[src/rtl/dmem_pkg.sv]
// -----------------------------------------------------------------------------
// dmem_pkg
// Shared definitions for the data-memory arbiter slice. It holds the memory
// geometry, the funct3 code the memory implements, the arbiter FSM state type
// and the requester grant id type.
// No ports (package).
// -----------------------------------------------------------------------------
package dmem_pkg;

  localparam int         MEM_WORDS   = 64;
  localparam int         MEM_BYTES   = 4 * MEM_WORDS;
  localparam logic [2:0] FUNCT3_BYTE = 3'b000;

  typedef enum logic [1:0] {
    IDLE  = 2'd0,
    ISSUE = 2'd1,
    WAIT  = 2'd2
  } state_t;

  // Grant id: 0 = requester 0 (CPU), 1 = requester 1 (debug/loader).
  typedef logic gid_t;

endpackage

[src/rtl/dmem_arbiter_if.sv]
// -----------------------------------------------------------------------------
// dmem_arbiter_if
// Requester-side bundle of the data-memory arbiter. There is one instance per
// requester.
//   valid  : request pending (requester -> arbiter)
//   ready  : request accepted this cycle (arbiter -> requester)
//   we     : 1 = store, 0 = load
//   addr   : byte address
//   wdata  : store data, byte in [7:0]
//   funct3 : access size code
//   rvalid : load data valid, one-cycle pulse (arbiter -> requester)
//   rdata  : load data, held until the next load completion
// Modports: master = requester side, slave = arbiter side.
// -----------------------------------------------------------------------------
interface dmem_arbiter_if #(
  parameter int ADDR_W = 32,
  parameter int DATA_W = 32
) ();

  logic              valid;
  logic              ready;
  logic              we;
  logic [ADDR_W-1:0] addr;
  logic [DATA_W-1:0] wdata;
  logic [2:0]        funct3;
  logic              rvalid;
  logic [DATA_W-1:0] rdata;

  modport master (
    output valid, we, addr, wdata, funct3,
    input  ready, rvalid, rdata
  );

  modport slave (
    input  valid, we, addr, wdata, funct3,
    output ready, rvalid, rdata
  );

endinterface

[src/rtl/dmem_arbiter_rr_arb2.sv]
// -----------------------------------------------------------------------------
// rr_arb2
// Two-way round-robin pick. The logic is purely combinational; the
// last_grant history register lives in the parent.
//   req[1:0]   : request vector (bit i = requester i)
//   last_grant : id of the most recently accepted requester
//   en         : allow a grant this cycle
//   grant      : winning id (meaningful when any req is set)
//   gnt[1:0]   : one-hot grant, all zero when en is low or nothing requests
// -----------------------------------------------------------------------------
module rr_arb2
  import dmem_pkg::*;
(
  input  logic [1:0] req,
  input  gid_t       last_grant,
  input  logic       en,
  output gid_t       grant,
  output logic [1:0] gnt
);

  always_comb begin
    grant = 1'b0;
    // On a tie the requester that did not win last time goes first.
    if (req == 2'b11) begin
      grant = ~last_grant;
    end else if (req == 2'b10) begin
      grant = 1'b1;
    end

    gnt = 2'b00;
    if (en && (req != 2'b00)) begin
      gnt = grant ? 2'b10 : 2'b01;
    end
  end

endmodule

[src/rtl/dmem_arbiter.sv]
// -----------------------------------------------------------------------------
// dmem_arbiter
// Two-requester round-robin arbiter and sequencer in front of the single-port
// data memory. A request is accepted in IDLE. The next cycle (ISSUE) drives
// the memory for one cycle. For a load, the memory's registered read data is
// captured in WAIT and returned as a one-cycle rvalid pulse.
//   clk        : system clock
//   reset      : synchronous, active-low
//   r0, r1     : requester ports (dmem_arbiter_if.slave)
//   mem_addr   : memory byte address (MemSum), 0 outside ISSUE
//   mem_wdata  : memory WriteData, 0 outside ISSUE
//   mem_read   : memory MemRead, one cycle per load
//   mem_write  : memory MemWrite, one cycle per store
//   mem_funct3 : memory Funct3, 0 outside ISSUE
//   mem_rdata  : memory ReadData (registered by the memory)
//   busy       : FSM not in IDLE
//   err        : present only with DMEM_ARB_ADDR_CHECK_EN. Pulses for a
//                request whose address falls outside the memory.
// Build option: `define DMEM_ARB_ADDR_CHECK_EN turns on out-of-range
// address rejection and adds the err output.
// -----------------------------------------------------------------------------
module dmem_arbiter
  import dmem_pkg::*;
#(
  parameter int ADDR_W = 32,
  parameter int DATA_W = 32
) (
  input  logic              clk,
  input  logic              reset,
  dmem_arbiter_if.slave     r0,
  dmem_arbiter_if.slave     r1,
  output logic [ADDR_W-1:0] mem_addr,
  output logic [DATA_W-1:0] mem_wdata,
  output logic              mem_read,
  output logic              mem_write,
  output logic [2:0]        mem_funct3,
  input  logic [DATA_W-1:0] mem_rdata,
  output logic              busy
`ifdef DMEM_ARB_ADDR_CHECK_EN
  ,
  output logic              err
`endif
);

  state_t            state;
  gid_t              last_grant;
  gid_t              gid_q;
  logic              we_q;
  logic              bad_q;

  gid_t              win_id;
  logic [1:0]        gnt;
  logic              accept;
  logic              sel_we;
  logic [ADDR_W-1:0] sel_addr;
  logic [DATA_W-1:0] sel_wdata;
  logic [2:0]        sel_funct3;
  logic              sel_bad;

  rr_arb2 u_arb (
    .req        ({r1.valid, r0.valid}),
    .last_grant (last_grant),
    .en         (reset && (state == IDLE)),
    .grant      (win_id),
    .gnt        (gnt)
  );

  // ready is the only combinational output and is asserted only in IDLE.
  assign r0.ready = gnt[0];
  assign r1.ready = gnt[1];
  assign accept   = |gnt;

  assign sel_we     = win_id ? r1.we     : r0.we;
  assign sel_addr   = win_id ? r1.addr   : r0.addr;
  assign sel_wdata  = win_id ? r1.wdata  : r0.wdata;
  assign sel_funct3 = win_id ? r1.funct3 : r0.funct3;

`ifdef DMEM_ARB_ADDR_CHECK_EN
  assign sel_bad = (sel_addr >= ADDR_W'(MEM_BYTES));
`else
  assign sel_bad = 1'b0;
`endif

  always_ff @(posedge clk) begin
    if (!reset) begin
      state      <= IDLE;
      last_grant <= 1'b1;
      bad_q      <= 1'b0;
      busy       <= 1'b0;
      mem_addr   <= '0;
      mem_wdata  <= '0;
      mem_read   <= 1'b0;
      mem_write  <= 1'b0;
      mem_funct3 <= 3'b000;
      r0.rvalid  <= 1'b0;
      r0.rdata   <= '0;
      r1.rvalid  <= 1'b0;
      r1.rdata   <= '0;
`ifdef DMEM_ARB_ADDR_CHECK_EN
      err        <= 1'b0;
`endif
    end else begin
      // Memory drives and pulses default back to idle every cycle.
      mem_addr   <= '0;
      mem_wdata  <= '0;
      mem_read   <= 1'b0;
      mem_write  <= 1'b0;
      mem_funct3 <= 3'b000;
      r0.rvalid  <= 1'b0;
      r1.rvalid  <= 1'b0;
`ifdef DMEM_ARB_ADDR_CHECK_EN
      err        <= 1'b0;
`endif
      case (state)
        // Stage boundary: accept -> ISSUE (memory drive registered here)
        IDLE: begin
          if (accept) begin
            last_grant <= win_id;
            gid_q      <= win_id;
            we_q       <= sel_we;
            bad_q      <= sel_bad;
            busy       <= 1'b1;
            state      <= ISSUE;
            mem_addr   <= sel_addr;
            mem_wdata  <= sel_wdata;
            mem_funct3 <= sel_funct3;
            mem_read   <= !sel_we && !sel_bad;
            mem_write  <= sel_we && !sel_bad;
`ifdef DMEM_ARB_ADDR_CHECK_EN
            // A rejected store reports its error during the ISSUE cycle.
            err        <= sel_we && sel_bad;
`endif
          end
        end
        // Stage boundary: ISSUE -> WAIT for loads, back to IDLE otherwise
        ISSUE: begin
          if (we_q || bad_q) begin
            state <= IDLE;
            busy  <= 1'b0;
`ifdef DMEM_ARB_ADDR_CHECK_EN
            // A rejected load completes early with zero data.
            if (bad_q && !we_q) begin
              err <= 1'b1;
              if (gid_q) begin
                r1.rvalid <= 1'b1;
                r1.rdata  <= '0;
              end else begin
                r0.rvalid <= 1'b1;
                r0.rdata  <= '0;
              end
            end
`endif
          end else begin
            state <= WAIT;
          end
        end
        // Stage boundary: WAIT -> IDLE, memory read data captured here
        WAIT: begin
          state <= IDLE;
          busy  <= 1'b0;
          if (gid_q) begin
            r1.rvalid <= 1'b1;
            r1.rdata  <= mem_rdata;
          end else begin
            r0.rvalid <= 1'b1;
            r0.rdata  <= mem_rdata;
          end
        end
        default: begin
          state <= IDLE;
          busy  <= 1'b0;
        end
      endcase
    end
  end

endmodule

[src/flat_wrapper.sv]
// flat-port wrapper written by rule: the top's interface ports become plain ports
module dmem_arbiter_flat import dmem_pkg::*;
#(
  parameter int ADDR_W = 32,
  parameter int DATA_W = 32
)
  (clk, reset, mem_addr, mem_wdata, mem_read, mem_write, mem_funct3, mem_rdata, busy, r0_valid, r0_we, r0_addr, r0_wdata, r0_funct3, r0_ready, r0_rvalid, r0_rdata, r1_valid, r1_we, r1_addr, r1_wdata, r1_funct3, r1_ready, r1_rvalid, r1_rdata);
  dmem_arbiter_if #(.ADDR_W(ADDR_W), .DATA_W(DATA_W)) r0_i ();
  dmem_arbiter_if #(.ADDR_W(ADDR_W), .DATA_W(DATA_W)) r1_i ();
  input  logic clk;
  input  logic reset;
  output logic [ADDR_W-1:0] mem_addr;
  output logic [DATA_W-1:0] mem_wdata;
  output logic mem_read;
  output logic mem_write;
  output logic [2:0] mem_funct3;
  input  logic [DATA_W-1:0] mem_rdata;
  output logic busy;
  input wire logic [$bits(r0_i.valid)-1:0] r0_valid;
  input wire logic [$bits(r0_i.we)-1:0] r0_we;
  input wire logic [$bits(r0_i.addr)-1:0] r0_addr;
  input wire logic [$bits(r0_i.wdata)-1:0] r0_wdata;
  input wire logic [$bits(r0_i.funct3)-1:0] r0_funct3;
  output wire logic [$bits(r0_i.ready)-1:0] r0_ready;
  output wire logic [$bits(r0_i.rvalid)-1:0] r0_rvalid;
  output wire logic [$bits(r0_i.rdata)-1:0] r0_rdata;
  input wire logic [$bits(r1_i.valid)-1:0] r1_valid;
  input wire logic [$bits(r1_i.we)-1:0] r1_we;
  input wire logic [$bits(r1_i.addr)-1:0] r1_addr;
  input wire logic [$bits(r1_i.wdata)-1:0] r1_wdata;
  input wire logic [$bits(r1_i.funct3)-1:0] r1_funct3;
  output wire logic [$bits(r1_i.ready)-1:0] r1_ready;
  output wire logic [$bits(r1_i.rvalid)-1:0] r1_rvalid;
  output wire logic [$bits(r1_i.rdata)-1:0] r1_rdata;
  assign r0_i.valid = r0_valid;
  assign r0_i.we = r0_we;
  assign r0_i.addr = r0_addr;
  assign r0_i.wdata = r0_wdata;
  assign r0_i.funct3 = r0_funct3;
  assign r0_ready = r0_i.ready;
  assign r0_rvalid = r0_i.rvalid;
  assign r0_rdata = r0_i.rdata;
  assign r1_i.valid = r1_valid;
  assign r1_i.we = r1_we;
  assign r1_i.addr = r1_addr;
  assign r1_i.wdata = r1_wdata;
  assign r1_i.funct3 = r1_funct3;
  assign r1_ready = r1_i.ready;
  assign r1_rvalid = r1_i.rvalid;
  assign r1_rdata = r1_i.rdata;
  dmem_arbiter #(.ADDR_W(ADDR_W), .DATA_W(DATA_W)) u_core (.clk(clk), .reset(reset), .r0(r0_i), .r1(r1_i), .mem_addr(mem_addr), .mem_wdata(mem_wdata), .mem_read(mem_read), .mem_write(mem_write), .mem_funct3(mem_funct3), .mem_rdata(mem_rdata), .busy(busy));
endmodule
[config.mk]
export PLATFORM = ihp-sg13g2
export DESIGN_NAME = dmem_arbiter_flat
export DESIGN_NICKNAME = d
export VERILOG_FILES = /design/src/rtl/dmem_pkg.sv /design/src/rtl/dmem_arbiter_if.sv /design/src/rtl/dmem_arbiter_rr_arb2.sv /design/src/rtl/dmem_arbiter.sv /design/src/flat_wrapper.sv
export SDC_FILE = /design/constraint.sdc
export NUM_CORES = 1
export LEC_CHECK = 0
export BUFFER_PORTS_ARGS = -buffer_cell sg13g2_buf_4
export CAP_MARGIN = 20
export CORE_MARGIN = 24
export CORE_UTILIZATION = 48
export DETAILED_ROUTE_END_ITERATION = 10
export PLACE_DENSITY = 0.79
export SETUP_SLACK_MARGIN = 0.5
export SYNTH_ARGS = -nofsm -noshare
export SYNTH_HDL_FRONTEND = slang
export SYNTH_SLANG_ARGS = --single-unit
[constraint.sdc]
create_clock -name clk -period 1 [get_ports clk]
set_input_delay 0.2 -clock clk [delete_from_list [all_inputs] [get_ports clk]]
set_output_delay 0.2 -clock clk [all_outputs]
set_load 0.1 [all_outputs]
==> impl_metrics.tcl, run 1 <==
set metrics [dict create \
    netlist_instances 535 \
    yosysUniqueCellTypes 25 \
    grt_max_degree 17 \
    die_w_um 200 \
    gp_congestion 0.624 \
    num_rows 39 \
    worst_path_end_type "output port" \
    synth.largest_area_cell "dfrbpq_1" \
    port_buffers 309 \
    ios 310 \
    cts_sinks 141 \
    yosysSeqAreaShare_pct 62.7 \
    first-error "[ERROR DPL-0038] Utilization greater than 100%, impossible to legalize" \
    cts.htree.levels 5 \
    initial_core_util_pct 49.4 \
    pre_cts_slack_ns -0.108 \
    status "aborted with a tool error" \
    avgSynthCellArea_um2 20.6 \
    dieHeight_um 200 \
    clk_path_buf_depth 3 \
    synth_seq_cells 141 \
    hpwl_um 26200 \
    netlist.area_leader.share_pct 62.7 \
    ys.flop_type "dfrbpq_1" \
    synthTopCellsByArea "dfrbpq_1 63%, mux2_1 11%, o21ai_1 5.5%" \
    worst_endpoint "r0_ready" \
    lastStage "global routing" \
    synth_area_mm2 0.0110 \
    yosys_warnings 1 \
    root_buffer "buf_8" \
    cts_buffers 49 \
]
[cells by family after synthesis]
kind of cell | synth area share [%]
mux | 10.5
simple gates | 11.9
buf+inv | 8.79
flops | 62.7
other cells | 0.0659
compound gates | 5.98
[stage by stage]
step,area (um2),utilization [%],cells
after floorplan,12800,-,675
after global placement,17400,78.0,1017
after detailed placement,17400,78.0,1017
after CTS,22000,98.6,1183
[cells in the mapped netlist, types with 2 or more instances]
| cell type | count |
|---|---|
| dfrbpq_1 | 141 |
| and2_1 | 66 |
| buf_1 | 7 |
| nand2_2 | 11 |
| nand2b_1 | 2 |
| buf_2 | 7 |
| a21oi_1 | 4 |
| o21ai_1 | 67 |
| nand3b_1 | 2 |
| buf_4 | 6 |
| buf_8 | 8 |
| buf_16 | 4 |
| inv_1 | 73 |
| mux2_1 | 64 |
| nand3_1 | 4 |
| nand2_1 | 60 |
[timing repair]
| item | 4_1_cts |
|---|---|
| pin swaps | 3 |
| endpoints found under the hold margin | 54 |
| resized for setup | 126 |
| hold buffers | 69 |
| setup buffers | 35 |
| setup endpoints to repair | 279 |
| cloned | 0 |
==> inputs of run 2 (changes only) <==
--- a/config.mk
+++ b/config.mk
@@ -8,10 +8,9 @@
 export BUFFER_PORTS_ARGS = -buffer_cell sg13g2_buf_4
 export CAP_MARGIN = 20
 export CORE_MARGIN = 24
-export CORE_UTILIZATION = 48
+export CORE_UTILIZATION = 40
 export DETAILED_ROUTE_END_ITERATION = 10
-export PLACE_DENSITY = 0.79
-export SETUP_SLACK_MARGIN = 0.5
+export PLACE_DENSITY_LB_ADDON = 0.15
 export SYNTH_ARGS = -nofsm -noshare
 export SYNTH_HDL_FRONTEND = slang
 export SYNTH_SLANG_ARGS = --single-unit
==> run 2 against run 1 <==
Effect of this change:
- synthesized area is the same
- the flow now finishes, with violations (max-fanout violations, negative setup slack)
- synthesized cell count did not move
==> impl_metrics.tcl, run 2 <==
set metrics [dict create \
    yosysMostFrequentCell "dfrbpq_1" \
    route.metal4.wl_um 2100 \
    skew_ns 0.00832 \
    fin_nets 1353 \
    finalPower_mw 17.3 \
    rsz0062_at_grt "true" \
    start_kind "flop" \
    wl_metal2_um 18700 \
    dr.first_iter.drc_count 441 \
    worstPathMaxFanout 3 \
    yosysUniqueCellTypes 25 \
    fin_area_mm2 0.0205 \
    clk_path_buf_depth 3 \
    fin_crit_ns 1.23 \
    cp_num_buf_inv 3 \
    drive_gt1_share_pct 36.8 \
    dieHeight_um 214 \
    crit_arrival_ns 1.03 \
    fanout_violations 1 \
    final_common_cell "buf_4" \
    ys_top_cells_by_count "141 x dfrbpq_1, 73 x inv_1, 67 x o21ai_1" \
    synthToLayoutAreaGrowth_pct 86.1 \
    post-route-util_pct 76.2 \
    drv_slew 0 \
    stdcell_count 1192 \
    cts_buffers 49 \
    fin_crit_sh_pct 123 \
    setup_ws_ns -0.231 \
    yosysSeqAreaShare_pct 62.7 \
    final_cell_mix "314 x buf_4, 141 x tiehi, 138 x dfrbpq_1, 98 x dlygate4sd3_1, 85 x inv_1" \
    maxSlewHeadroom_pct 92.2 \
    via_count 5974 \
    ios 310 \
    grt_max_degree 17 \
    diodes 0 \
    root_buffer "buf_8" \
    grt_util_all_layers_pct 10.1 \
    synth.largest_area_cell "dfrbpq_1" \
    n_tap_cell 0 \
    cts.htree.levels 5 \
    worst_setup_path_end_kind "output port" \
    violations "max-fanout violations, negative setup slack" \
    fin_tns_setup_ns -3.78 \
    synth_area_mm2 0.0110 \
    placed_cells 1015 \
    slowest_stage "dfrbpq_2" \
    clock_latency_ns 0.37 \
    crit_family "buffers and inverters" \
    netlist.area_leader.share_pct 62.7 \
    port_buffers 309 \
    ys.flop_type "dfrbpq_1" \
    routed_via_density 5.01 \
    antenna_found_initial 0 \
    overflow 0 \
    grt_first_pass_wirelength_um 49600 \
    tightest_slew_ns 0.196 \
    crit_path_max_incr_delay_ns 0.18 \
    hpwl_um 24600 \
    path_clk_slew_ns 0.02 \
    powerDensity_mw_per_mm2 846 \
    avgSynthCellArea_um2 20.6 \
    hold_viol 0 \
    drc_errors 0 \
    pre_cts_slack_ns -0.0763 \
    yosys_warnings 1 \
    status "complete, but fails checks" \
    fmax_mhz 812 \
    synth_seq_cells 141 \
    leakage_nw 657 \
    firstDrtPassIters 5 \
    cts_sinks 141 \
    final_antenna_net_count 0 \
    coreArea_mm2 0.0269 \
    die-area_mm2 0.0458 \
    gp_congestion 0.613 \
    wirelength_um 36800 \
    num_rows 43 \
    worst-setup-path-type "reg2out" \
    drv_cap 0 \
    dpl-instance-area_mm2 0.0166 \
    crit_required_ns 0.80 \
    finalSetupViolCount 70 \
    initial_core_util_pct 40.9 \
    grt_pass1_vias 6203 \
    ir_drop_uv 18900 \
    hold_ws_ns 0.0127 \
    routed-wl-metal3_um 15900 \
    die_w_um 214 \
    crit_chain "nor2_2 -> nand4_1 -> buf_4 -> inv_4 -> buf_16" \
    netlist_instances 535 \
    wl_per_cell_um 30.9 \
    hp-class "in2reg" \
    synthTopCellsByArea "dfrbpq_1 63%, mux2_1 11%, o21ai_1 5.5%" \
    tritoncts "done" \
    highest_layer "Metal5" \
]
## run 2: cell families after synthesis
logic type | after synthesis | share of synthesized area (%)
and+or+nand+nor | 152 | 11.9
other | 1 | 0.0659
muxes | 64 | 10.5
AOI/OAI and AO/OA | 72 | 5.98
buffers and inverters | 105 | 8.79
DFF | 141 | 62.7
## run 2: layer usage
metal,GRT usage [%],vias up
Metal3,15.9,263
Metal4,0.478,6
Metal1,-,2979
Metal5,0,-
Metal2,25.0,2726
## run 2: power breakdown
part	switching [mW]	internal, mW
clock network	2.06	4.78
logic	1.41	1.06
registers	0.0691	7.96
total	3.53	13.8
## run 2: area by class of cell
type                            count  area (um2)
Fill cell                         974        6410
Clock buffer                       49        1500
Inverter                           73         403
Timing Repair Buffer              487        7410
Tie cell                          141        1020
Multi-Input combinational cell    288        3180
Clock inverter                     13        70.8
Sequential cell                   141        6910
## run 2: what timing repair did
action                     4_1_cts  5_1_grt
hold buffers                    93        5
setup buffers                   10        8
setup endpoints to repair       86      132
cloned                           0        0
pin swaps                        5        8
gates resized for setup         25       55
hold endpoints to repair        58        5
## run 2: final timing paths
path / start / to / slack [ns] / cells past startpoint
max: u_core.state[0] / r1_ready / -0.23 / 5
min: r1_wdata[25] / u_core.mem_wdata[25] / 0.01 / 3
max reg2reg: u_core.last_grant / u_core.mem_wdata[3] / -0.13 / 7
min reg2reg: u_core.we_q / u_core.state[1] / 0.28 / 1
## run 2: tightest hold or removal path, delay by kind of cell
family,cells,cell delay (ns)
compound gates,1,0.05
buf+inv,2,0.09
No activity file was read; power rests on OpenSTA's default activity.
==> inputs of run 3 (changes only) <==
--- a/config.mk
+++ b/config.mk
@@ -11,6 +11,7 @@
 export CORE_UTILIZATION = 40
 export DETAILED_ROUTE_END_ITERATION = 10
 export PLACE_DENSITY_LB_ADDON = 0.15
+export SETUP_SLACK_MARGIN = 0.4
 export SYNTH_ARGS = -nofsm -noshare
 export SYNTH_HDL_FRONTEND = slang
 export SYNTH_SLANG_ARGS = --single-unit
==> run 3 against run 2 <==
Effect of this change:
- the run still ends with max-fanout violations, negative setup slack unresolved
- count of clock-buffer cells in the layout unchanged
- combinational power rose by 28%
- register-to-register slack worse by 0.13 ns
- worst setup slack got worse by 0.027 ns
- clock power rose by 3.1%
- maximum frequency down 2.1%
- final cell count up 5.8%
- routed wire length rose by 32%
- clock skew fell by 0.0016 ns
- via count up 14%
- critical path type is now reg2reg
==> impl_metrics.tcl, run 3 (same netlist as run 2, synthesis figures left out) <==
set metrics [dict create \
    setup_ws_ns -0.258 \
    crit_chain "nor2_2 -> nand4_1 -> buf_8 -> buf_1 -> buf_8 -> buf_8 -> buf_8 -> o21ai_1" \
    clk_path_buf_depth 3 \
    fmax_mhz 795 \
    hpwl_um 25200 \
    worst_setup_path_end_kind "flop" \
    worst-setup-path-type "reg2reg" \
    clock_latency_ns 0.37 \
    drive_gt1_share_pct 50.1 \
    final_common_cell "buf_4" \
    grt_pass1_vias 6340 \
    tightest_slew_ns 0.200 \
    initial_core_util_pct 40.9 \
    cts_buffers 49 \
    r2r-end "u_core.mem_wdata[3]" \
    hold_viol 0 \
    tritoncts "done" \
    ir_drop_uv 26400 \
    leakage_nw 569 \
    routed_via_density 5.39 \
    final_cell_mix "174 x buf_4, 141 x tiehi, 139 x dfrbpq_2, 132 x buf_8, 123 x dlygate4sd3_1" \
    violations "max-fanout violations, negative setup slack" \
    slowest_stage "dfrbpq_2" \
    fin_crit_ns 1.26 \
    fanout_violations 1 \
    finalSetupViolCount 93 \
    post-route-util_pct 91.6 \
    n_tap_cell 0 \
    status "complete, but fails checks" \
    fillCellCount 528 \
    antenna_found_initial 0 \
    crit_arrival_ns 1.47 \
    die-area_mm2 0.0458 \
    worstPathMaxFanout 8 \
    dieHeight_um 214 \
    fin_crit_sh_pct 126 \
    final_antenna_net_count 0 \
    drv_cap 0 \
    grt_first_pass_wirelength_um 53100 \
    overflow 0 \
    powerDensity_mw_per_mm2 747 \
    wirelength_um 48600 \
    start_kind "flop" \
    crit_top_cell "buf_8" \
    wl_per_cell_um 38.5 \
    ios 310 \
    grt_util_all_layers_pct 10.9 \
    crit_path_max_incr_delay_ns 0.19 \
    drv_slew 0 \
    coreArea_mm2 0.0269 \
    firstDrtPassIters 5 \
    via_count 6794 \
    hp-class "in2reg" \
    dr.first_iter.drc_count 561 \
    crit_required_ns 1.21 \
    die_w_um 214 \
    drc_errors 0 \
    path_clk_slew_ns 0.03 \
    synthToLayoutAreaGrowth_pct 124 \
    r2r_cells 8 \
    diodes 0 \
    port_buffers 309 \
    num_rows 43 \
    grt_max_degree 17 \
    pre_cts_slack_ns -0.0694 \
    cts_sinks 141 \
    critPathLaunch "u_core.state[1]" \
    ff2ff_setup_slack_ns -0.26 \
    skew_ns 0.00670 \
    gp_congestion 0.608 \
    hold_ws_ns 0.0221 \
    maxSlewHeadroom_pct 92.0 \
    cts.htree.levels 5 \
    r2r_start "u_core.state[1]" \
    endpoint "u_core.mem_wdata[3]" \
    fin_nets 1422 \
    rsz0062_at_grt "true" \
    root_buffer "buf_8" \
]
[run 3: changes by cell type in the layout (fill, tap and decap cells not counted), sizes merged]
cell,previous run,this run
dlygate4sd3,98,123
buf,438,482
[run 3: critical path: cells and delay by family (launching register included)]
kind	cells	cell delay (ns)
AND/OR/NAND/NOR	2	0.27
flip-flops	1	0.19
buffers and inverters	5	0.48
AO/OA/AOI/OAI	1	0.17
[run 3: worst min path at each step]
stage,start,end,slack [ns],depth (start not counted)
CTS,r1_wdata[12],u_core.mem_wdata[12],0.0003,3
global placement,u_core.we_q,u_core.state[1],0.27,1
floorplan,u_core.we_q,u_core.state[1],0.25,1
finish,r1_wdata[0],u_core.mem_wdata[0],0.02,3
global route,r1_wdata[0],u_core.mem_wdata[0],-0.002,3
detailed placement,u_core.we_q,u_core.state[1],0.27,1
[run 3: cell type report]
| type | count | area, um2 | share of cell area [%] |
|---|---|---|---|
| tie cells | 141 | 1020 | 4.15 |
| clock inverters | 13 | 70.8 | 0.287 |
| clock buffers | 49 | 1500 | 6.10 |
| inverters | 73 | 412 | 1.67 |
| repair buffers | 556 | 11100 | 45.0 |
| multi-input cells | 288 | 3370 | 13.7 |
| flip-flops and latches | 141 | 7160 | 29.1 |
[run 3: per-layer routing]
layer / wire length [um] / global-route usage [%] / up-vias
Metal5: 123 / 0 / -
Metal4: 3110 / 0.663 / 6
Metal3: 19200 / 16.7 / 332
Metal2: 26200 / 27.5 / 3348
Metal1: - / - / 3108
[run 3: power breakdown]
part / switching [mW] / internal [mW] / total, mW
sequential: 0.156 / 8.04 / 8.20
combinational: 1.58 / 1.60 / 3.17
clock: 2.26 / 4.78 / 7.04
total: 3.99 / 14.4 / 18.4
[run 3: timing repair]
item / in CTS / in global routing
pin swaps: 4 / 14
setup endpoints to repair: 278 / 279
setup buffers: 15 / 50
gates resized for setup: 95 / 180
hold endpoints to repair: 64 / 7
hold buffers: 115 / 8
[run 3: through the flow]
stage / instance area, um2 / cells / power [mW] / TNS, ns
after floorplan: 12700 / 675 / 9.44 / 0
after global placement: 17300 / 1011 / 10.2 / -0.464
after detailed placement: 17300 / 1011 / 10.3 / -1.26
after CTS: 22000 / 1203 / 17.5 / -6.97
after global routing: 24600 / 1261 / 18.8 / -16.60
final: 24600 / 1261 / 18.4 / -11.08
==> inputs of run 4 (changes only) <==
--- a/config.mk
+++ b/config.mk
@@ -10,6 +10,7 @@
 export CORE_MARGIN = 24
 export CORE_UTILIZATION = 40
 export DETAILED_ROUTE_END_ITERATION = 10
+export HOLD_SLACK_MARGIN = 0.12
 export PLACE_DENSITY_LB_ADDON = 0.15
 export SETUP_SLACK_MARGIN = 0.4
 export SYNTH_ARGS = -nofsm -noshare
==> run 4 against run 3 <==
Effect of this change:
- the flow still finishes with violations (max-fanout violations, negative setup slack)
- routed wire length is 12% higher
- register-to-register slack worse by 0.06 ns
- critical path depth is 1 higher
- total power is 1.9% higher
- final cell count is 2.3% higher
- die area stayed put
- count of clock-buffer cells in the layout stayed put
- via count is 8.8% higher
- worst setup slack worse by 0.065 ns
- non-clock buffer count is 29 higher
- global-route usage is 1.0 points higher
- sequential share of layout area is 1.1 points lower
==> impl_metrics.tcl, run 4 (same netlist as run 2, synthesis figures left out) <==
set metrics [dict create \
    status "complete, but fails checks" \
    violations "max-fanout violations, negative setup slack" \
    skew_ns 0.0104 \
    fin_crit_ns 1.32 \
    cts_sinks 141 \
    ios 310 \
    clock_latency_ns 0.38 \
    port_buffers 309 \
    grt_max_degree 17 \
    tightest_slew_ns 0.214 \
    final_common_cell "buf_4" \
    ff2ff_setup_slack_ns -0.32 \
    drc_errors 0 \
    cts_buffers 49 \
    leakage_nw 552 \
    cts.htree.levels 5 \
    fin_tns_setup_ns -14.91 \
    route.metal4.wl_um 4210 \
    hold_ws_ns 0.0856 \
    wl_per_cell_um 42.2 \
    firstDrtPassIters 4 \
    r2r_cells 9 \
    fmax_mhz 756 \
    hold_buffers 168 \
    initial_core_util_pct 40.9 \
    setup_ws_ns -0.323 \
    rsz0062_at_grt "true" \
    diodes 0 \
    start_kind "flop" \
    grt_first_pass_wirelength_um 58100 \
    drv_cap 0 \
    num_rows 43 \
    hold_viol 0 \
    powerDensity_mw_per_mm2 732 \
    dieHeight_um 214 \
    routed_via_density 5.73 \
    r2r-end "u_core.mem_wdata[26]" \
    overflow 0 \
    worst-setup-path-type "reg2reg" \
    root_buffer "buf_8" \
    wirelength_um 54400 \
    clk_path_buf_depth 3 \
    worst_setup_path_end_kind "flop" \
    antenna_found_initial 0 \
    gp_congestion 0.608 \
    r2r_start "u_core.last_grant" \
    die_w_um 214 \
    critPathLaunch "u_core.last_grant" \
    highest_layer "Metal5" \
    fanout_violations 1 \
    wl_metal2_um 28700 \
    hpwl_um 25200 \
    drv_slew 0 \
    final_cell_mix "174 x buf_4, 168 x dlygate4sd3_1, 141 x tiehi, 139 x dfrbpq_2, 115 x buf_16" \
    die-area_mm2 0.0458 \
    crit_required_ns 1.22 \
    worstPathMaxFanout 8 \
    ir_drop_uv 10400 \
    dr.first_iter.drc_count 773 \
    hp-class "in2reg" \
    synthToLayoutAreaGrowth_pct 132 \
    path_clk_slew_ns 0.03 \
    fin_nets 1451 \
    grt_pass1_vias 6783 \
    drive_gt1_share_pct 48.3 \
    n_tap_cell 0 \
    crit_path_max_incr_delay_ns 0.20 \
    via_count 7393 \
    grt_util_all_layers_pct 11.9 \
    fin_crit_sh_pct 132 \
    endpoint "u_core.mem_wdata[26]" \
    crit_arrival_ns 1.55 \
    maxSlewHeadroom_pct 91.5 \
    tritoncts "done" \
    finalSetupViolCount 108 \
    coreArea_mm2 0.0269 \
    final_antenna_net_count 0 \
    slowest_stage "dfrbpq_2" \
    crit_chain "nand2_1 -> nand4_1 -> buf_8 -> buf_1 -> buf_8 -> buf_2 -> buf_8 -> buf_8 -> o21ai_1" \
    routed-wl-metal3_um 21500 \
    crit_top_cell "buf_8" \
]
run 4: cell types whose count changed in the layout (fill, tap and decap cells not counted), moves of 3 or more:
cell,change
buf_1,-13
buf_8,-21
a21oi_1,+3
dlygate4sd3_1,+45
buf_16,+19
a21oi_2,-3
run 4: layout make-up:
cell class | count | area (um2)
tie cells | 141 | 1020
clock inverters | 13 | 70.8
flip-flops and latches | 141 | 7160
multi-input cells | 288 | 3350
fillers | 377 | 1300
repair buffers | 585 | 12100
clock buffers | 49 | 1500
inverters | 73 | 410
run 4: stage by stage:
step / setup WS [ns] / std cells / utilization (%) / area (um2) / power [mW]
3_3_place_gp: -0.0399 / 1011 / 64.2 / 17300 / 10.2
5_1_grt: -0.375 / 1290 / 95.2 / 25600 / 19.1
4_1_cts: -0.249 / 1256 / 85.1 / 22900 / 17.7
3_5_place_dp: -0.0694 / 1011 / 64.2 / 17300 / 10.3
2_1_floorplan: 0.0770 / 675 / - / 12700 / 9.44
6_report: -0.323 / 1290 / 95.2 / 25600 / 18.8
run 4: worst min path at each step:
| stage | slack [ns] | end | depth (start not counted) | from |
|---|---|---|---|---|
| 2_1_floorplan | 0.25 | u_core.state[1] | 1 | u_core.we_q |
| 3_3_place_gp | 0.27 | u_core.state[1] | 1 | u_core.we_q |
| 3_5_place_dp | 0.27 | u_core.state[1] | 1 | u_core.we_q |
| 4_1_cts | 0.0007 | u_core.mem_write | 3 | reset |
| 5_1_grt | 0.05 | u_core.mem_write | 3 | reset |
| 6_report | 0.09 | u_core.mem_write | 3 | reset |
run 4: what timing repair did:
action / CTS / global route
hold endpoints to repair: 136 / 5
pin swaps: 4 / 15
setup endpoints to repair: 278 / 279
setup buffers: 15 / 34
resized for setup: 95 / 190
run 4: layer usage:
layer	global-route usage, %	vias to the layer above
Metal1	-	3181
Metal2	30.8	3746
Metal5	0	-
Metal4	1.00	10
Metal3	17.6	456
run 4: worst max-delay path: cells and delay by family (launching register included):
kind,cells,cell delay [ns]
AOI/OAI and AO/OA,1,0.15
buffers and inverters,6,0.58
and+or+nand+nor,2,0.26
DFF,1,0.20
run 4: power breakdown:
group	total (mW)	switching, mW	internal (mW)
combinational	3.40	1.65	1.75
clock	7.14	2.36	4.78
sequential	8.22	0.179	8.04
